**src/rtl/out_bsd_accum.sv**
```systemverilog
// out_bsd_accum: bitstream-to-binary decoder for the rate-coded interface.
// Counts the ones on each of DIM_OUT unipolar lanes over a window of
// 2^WIN_LOG2 enabled cycles. At the end of the window it presents the counts
// on out_data together with a one-cycle out_valid pulse.
//
// Optional feature, selected by the macro BSD_BIPOLAR_EN:
//   undefined : unsigned lanes, count clamped to 2^OUTWD-1 (256 -> 255)
//   defined   : two's-complement lanes, count - 2^(WIN_LOG2-1), clamped to
//               [-2^(OUTWD-1), 2^(OUTWD-1)-1] (0 -> -128, 256 -> 127)
//
// Output handshake: out_valid is a push-only pulse with no ready. out_data
// changes only in the cycle out_valid is high and holds until the next
// pulse, so a consumer may read out_data at any time after a pulse. clr and
// enable=0 never change out_data; only a completed window or rst_n does.
module out_bsd_accum #(
  parameter int DIM_OUT  = 16,
  parameter int WIN_LOG2 = 8,
  parameter int OUTWD    = 8
) (
  input  logic                     clk,
  input  logic                     rst_n,
  input  logic                     enable,
  input  logic                     clr,
  input  logic [DIM_OUT-1:0]       bit_in,
  output logic [DIM_OUT*OUTWD-1:0] out_data,
  output logic                     out_valid,
  output logic                     busy
);

  // A window of 2^WIN_LOG2 bits yields counts 0..2^WIN_LOG2, which only fit
  // the clamping below when the output width matches the window exponent.
  if (OUTWD != WIN_LOG2) begin : g_bad_cfg
    $fatal(1, "out_bsd_accum: OUTWD must equal WIN_LOG2");
  end

  localparam logic [WIN_LOG2-1:0] WIN_LAST = '1;
  localparam logic [WIN_LOG2-1:0] WIN_ONE  = {{(WIN_LOG2-1){1'b0}}, 1'b1};
`ifdef BSD_BIPOLAR_EN
  localparam logic [OUTWD-1:0]    SIGN_BIT = {1'b1, {(OUTWD-1){1'b0}}};
  localparam logic [OUTWD-1:0]    MAX_POS  = {1'b0, {(OUTWD-1){1'b1}}};
`else
  localparam logic [OUTWD-1:0]    MAX_U    = '1;
`endif

  logic [WIN_LOG2-1:0] win_cnt;
  logic [WIN_LOG2:0]   acc   [DIM_OUT];
  logic [WIN_LOG2:0]   total [DIM_OUT];
  logic [DIM_OUT*OUTWD-1:0] dec;
  logic                last_cycle;

  assign busy       = (win_cnt != '0);
  assign last_cycle = (win_cnt == WIN_LAST);

  // Per-lane running total including this cycle's bit, and its decoded form
  // (only latched on the final cycle of a window).
  always_comb begin
    dec = '0;
    for (int i = 0; i < DIM_OUT; i++) begin
      total[i] = acc[i] + {{WIN_LOG2{1'b0}}, bit_in[i]};
`ifdef BSD_BIPOLAR_EN
      // For counts below 2^WIN_LOG2, subtracting the midpoint is a flip of
      // the top bit; the single overflow case (all ones) clamps to +max.
      dec[i*OUTWD +: OUTWD] = total[i][WIN_LOG2] ? MAX_POS
                                                 : (total[i][OUTWD-1:0] ^ SIGN_BIT);
`else
      // Only a full window of ones reaches 2^WIN_LOG2; clamp it to all ones.
      dec[i*OUTWD +: OUTWD] = total[i][WIN_LOG2] ? MAX_U : total[i][OUTWD-1:0];
`endif
    end
  end

  // Window counter, accumulators and registered outputs. clr outranks
  // enable and discards a partial window without touching out_data.
  always_ff @(posedge clk or negedge rst_n) begin
    if (!rst_n) begin
      win_cnt   <= '0;
      out_data  <= '0;
      out_valid <= 1'b0;
      for (int i = 0; i < DIM_OUT; i++) acc[i] <= '0;
    end else if (clr) begin
      win_cnt   <= '0;
      out_valid <= 1'b0;
      for (int i = 0; i < DIM_OUT; i++) acc[i] <= '0;
    end else if (enable) begin
      // Wraps to zero after the final cycle, so the next window may start
      // in the same cycle the pulse is visible.
      win_cnt <= win_cnt + WIN_ONE;
      if (last_cycle) begin
        out_data  <= dec;
        out_valid <= 1'b1;
        for (int i = 0; i < DIM_OUT; i++) acc[i] <= '0;
      end else begin
        out_valid <= 1'b0;
        for (int i = 0; i < DIM_OUT; i++) acc[i] <= total[i];
      end
    end else begin
      out_valid <= 1'b0;
    end
  end

endmodule
```
**config.mk**
```make
export PLATFORM = asap7
export DESIGN_NAME = out_bsd_accum
export DESIGN_NICKNAME = d
export VERILOG_FILES = /design/src/rtl/out_bsd_accum.sv
export SDC_FILE = /design/constraint.sdc
export NUM_CORES = 1
export LEC_CHECK = 0
export ABC_AREA = 1
export BUFFER_PORTS_ARGS = -buffer_cell BUFx2_ASAP7_75t_R
export CAP_MARGIN = 20
export CORE_ASPECT_RATIO = 1.25
export CORE_MARGIN = 1.2
export CORE_UTILIZATION = 35
export CORNER = TC
export CTS_CLUSTER_SIZE = 40
export DETAILED_ROUTE_END_ITERATION = 7
export GPL_TIMING_DRIVEN = 0
export SYNTH_ARGS = -nofsm -noshare
export SYNTH_HDL_FRONTEND = slang
export SYNTH_SLANG_ARGS = --single-unit
```
**constraint.sdc**
```tcl
# times in ps, capacitances in fF
create_clock -name clk -period 740 [get_ports clk]
set_input_delay 185 -clock clk [delete_from_list [all_inputs] [get_ports clk]]
set_output_delay 185 -clock clk [all_outputs]
set_load 2 [all_outputs]
```
; Word-level counts from Yosys, hierarchy flattened
; Cells that the tools add are included.
[totals]
inputBits = 20
out_inout_bits = 130
word_cells = 65
register_bits = 281
[op_classes]
eq_ne = 1
reduce_logical = 3
addsub = 17
mux = 24
bitwise_logic = 1
[ops]
columns = operator, count
row1 = $mux W144, 3
row2 = $add A9 B1 Y9, 16
row3 = $mux W8, 18
row4 = $add A8 B1 Y8 const B, 1
row5 = $eq A8 B8 Y1 const B, 1
row6 = $reduce_bool A8 Y1, 1
row7 = $mux W1, 3
row8 = $reduce_and A3 Y1, 1
row9 = $reduce_bool A2 Y1, 1
row10 = $not A1 Y1, 1

; Depth between registers and ports, before layout
[logic_depth]
ltp_word = 4
depth_mapped = 8
mapped_depth_nobuf = 8

; Least setup slack after synthesis
; OpenSTA, ideal clock, no wires.
[synth_timing]
path_kind = in2reg
from = input enable
to = register out_data[120]
t_required_ps = 714.0
n_path_buf = 3
setup_time_ps = 26.0
cell_stages = 8
slack_ps = 354.4
arrival_ps = 359.6
path_cell_list = BUFx6f INVx3 NOR2x1 NAND3x2 BUFx6f BUFx4f NOR2x1 AOI21x1
[synth_via]
elab_chain_len = 1
[synth_rtl]
columns = element, line_no
row1 = start: declaration, 22  ; input logic enable,
row2 = $reduce_and A3 Y1 (no line), --
row3 = end signal: assignment, 77  ; out_data <= '0;
row4 = end signal: assignment, 89  ; out_data <= dec;
row5 = end: declaration, 25  ; output logic [DIM_OUT*OUTWD-1:0] out_data,
; No other way between the ends.
; A chain may end at the register's enable or synchronous reset.

; Final worst setup path
[layout_timing]
from = register win_cnt[0]
to = output busy
[layout_via]
elab_chain_len = 1
[layout_rtl]
columns = element, line_no
row1 = start: declaration, 45  ; logic [WIN_LOG2-1:0] win_cnt;
row2 = start signal: assignment, 87  ; win_cnt <= win_cnt + WIN_ONE;
row3 = $reduce_bool A8 Y1, 51  ; assign busy = (win_cnt != '0);
row4 = end: declaration, 27  ; output logic busy
; No other way between the ends.

==> metrics.md <==
| Metric | Value |
|---|---|
| Pin count of the biggest net entering global routing | 95 |
| Number of global-route vias before repair | around 14000 |
| Area Overhead vs Synth | 16.15% |
| Start point of the critical path | win_cnt[0] |
| Height of the chip | between 30 and 40 um |
| Final setup skew | slightly above 8 ps |
| Worst-margin pin slew | approximately 220 ps |
| Critical path class | reg -> out |
| Distinct cells, synth | 29 |
| Post-CTS setup repair buffer count | 0 |
| Max-cap violations | 0 |
| Clock buffers created by TritonCTS | 17 |
| Routability congestion estimate from global placement | between 0.5 and 0.6 |
| Critical path data arrival time | about 260 ps |
| Iteration-0 DRC Markers | ~260 |
| Final Slew Violations | 0 |
| Depth of the CTS H-tree | 1 |
| Total of buffers placed on input and output ports | approximately 150 |
| Number of placement rows | 105 |
| Power per Cell Area | between 2000 and 3000 mW/mm^2 |
| Cells resized by post-CTS repair | 0 |
| Worst slew margin | 29.89% |
| Highest-count cells in the layout ignoring fill and taps | DFFASRHQNx1_ASAP7_75t_R (281), TIEHIx1_ASAP7_75t_R (281), INVx1_ASAP7_75t_R (233) |
| Number of storage elements in the synthesis netlist | approximately 280 |
| Smallest hold slack | 61.65 ps |
| Area of the die | about 790 sq um |
| Max Clk Rate | ~2.2 GHz |
| CTS tree | done |
| Post-synth top area share | a little under half |
| Post-DP HPWL | around 3700 um |
| Clock latency of the later-clocked register in the worst-skew pair | roughly 86 ps |
| Capture point of the critical path | busy |
| ANT nets after route | 0 |
| Number of instances in the synthesized netlist | about 1600 |
| Combined global-route utilization of all metal layers | 7.748% |
| Wirelength, routed | approximately 5100 um |
| Element type at the critical path start | flip-flop |
| Warnings from Yosys | 1 |
| Hold_buf cts | 0 |
| Via density | 6.645 |
| Run status | finished, final reports clean |
| Inserted Diodes | 0 |
| Average cell area after synthesis | around 0.15 sq um |
| Floorplan Core Area | around 650 sq um |
| Area of the mapped netlist | about 230 sq um |
| M2 GRT Util | between 10% and 20% |
| Layer carrying the most global-route usage | M2 |
| Maximum ir drop on the vdd rail | around 1.5 mV |
| Number of placed I/O pins | 150 |
| Data required time at the worst endpoint | between 500 and 600 ps |
| Hold Violations, Final | 0 |
| Fin crit period | ~450 ps |
| Wire length of the first global-routing pass | ~8000 um |
| Destination of the worst register-to-register timing path | out_data[114] |
| Total power consumption of the routed design | 0.7614 mW |
| Sum of overflow across all layers after global routing | 0 |
| CTS sink count | 281 |
| Setup repair after global routing missed its margin | no |
| Top cells by area, synth | DFFASRHQNx1_ASAP7_75t_R (46%), AOI21x1_ASAP7_75t_R (7.9%), NOR2x1_ASAP7_75t_R (7.3%) |
| Cell area reported after detailed placement | 262.2 sq um |
| Register area share after synthesis | 45.99% |
| Non-Filler Cell Area, Final | roughly 270 sq um |
| Crit Path Max Fanout | 4 |
| Final Net Count | 2058 |
| M3 usage | roughly 17% |
| Path depth of the worst reg2reg path | 8 |
| Setup-failing EPs final | 0 |
| Width of the die | around 25 um |
| Clk buf depth | 3 |
| Starting utilization of the core area | about 36% |
| Setup slack, reg-to-reg | just over 400 ps |
| Fraction of final layout cells with drive strength greater than 1 | between 20% and 30% |
| First-pass detailed-route iteration total | 4 |
| Endpoint class of the critical path | primary output |
| Period utilisation layout | 60.60% |
| Total vias in the final route | approximately 15000 |
| Reg clk slew, reported paths | about 18 ps |
| Static power due to leakage | ~220 nW |
| DRC violation count after routing | 0 |
| Hold Crit Class | reg -> reg |
| Clock Tree Root | BUFx8_ASAP7_75t_R |
| Wire length per cell | about 2.3 um |
| Largest area contributor in the synthesized netlist | DFFASRHQNx1_ASAP7_75t_R |
| M4 Use GR | 1.625% |
| Start of the worst register-to-register path | win_cnt[0] |
| Setup tns final | 0 ps |
## flip-flops by register name, indices dropped and copies added, names as in the netlist
name and flops:
acc 144, out_valid 1, win_cnt 8, out_data 128
## synth_stat cells, drive strengths merged
master     number
NAND2         161
NOR2          195
DFFASRHQN     281
XOR2           81
NOR3           11
XNOR2          19
TIEHI           1
OA21           15
OAI22          80
OR3             9
AND2          149
AOI21         156
NAND3          14
OAI21          58
AO32            1
OR5             1
OR2             2
AO21           52
INV           236
BUF            62
AND3            4
## report_power, final
part / leakage [nW] / switching (mW) / internal [mW] / total (mW)
combinational: 164 / 0.0607 / 0.0273 / 0.0881
clock: 10.0 / 0.164 / 0.176 / 0.340
sequential: 48.5 / 0.00952 / 0.324 / 0.333
total: 223 / 0.235 / 0.526 / 0.761
## layer usage
layer  wire, um  vias up
M1            -     5576
M2         1991     8691
M3         2622      633
M4          365      104
M5          124        0
M6            0        0
M7            0        -
## how the worst min path moves through the flow
stage | start | end | slack, ps | depth (start not counted)
2_1_floorplan | acc[128] | acc[128] | 60 | 1
4_1_cts | acc[139] | acc[139] | 62 | 1
3_5_place_dp | acc[139] | acc[139] | 62 | 1
6_report | acc[139] | acc[139] | 62 | 1
3_3_place_gp | acc[128] | acc[128] | 62 | 1
5_1_grt | acc[139] | acc[139] | 63 | 1
## cell type report
class	count	area, sq um
buffer	62	5.890
clock buffer	23	6.051
sequential	281	106.5
timing repair buffer	151	12.20
clock inverter	6	0.7873
inverter	236	10.38
multi-input combinational	1008	108.8
fill	3251	381.6
tap	210	6.124
tie	281	12.29
## critical path, stage by stage (launching register included)
cell,delay [ps]
DFFASRHQNx1_ASAP7_75t_R,79
NAND2x1_ASAP7_75t_R,17
OR5x1_ASAP7_75t_R,53
BUFx2_ASAP7_75t_R,26
## cell families (layout without fill, tap and decap cells)
group | after synthesis | after routing | synth area share (%)
simple gates | 546 | 546 | 21.55
flops | 281 | 281 | 45.99
xor+xnor | 100 | 100 | 6.924
buf+inv | 298 | 478 | 7.025
other cells | 1 | 281 | 0.01888
compound gates | 362 | 362 | 18.49
## metrics by stage
step	util (%)	worst slack, ps	cells
2_1_floorplan	-	354.4	1868
6_report	41.35	291.6	2258
3_3_place_gp	40.08	2.255	2226
4_1_cts	41.35	286.1	2258
5_1_grt	41.35	277.6	2258
3_5_place_dp	40.30	272.0	2229
No activity file was read; power rests on OpenSTA's default activity.
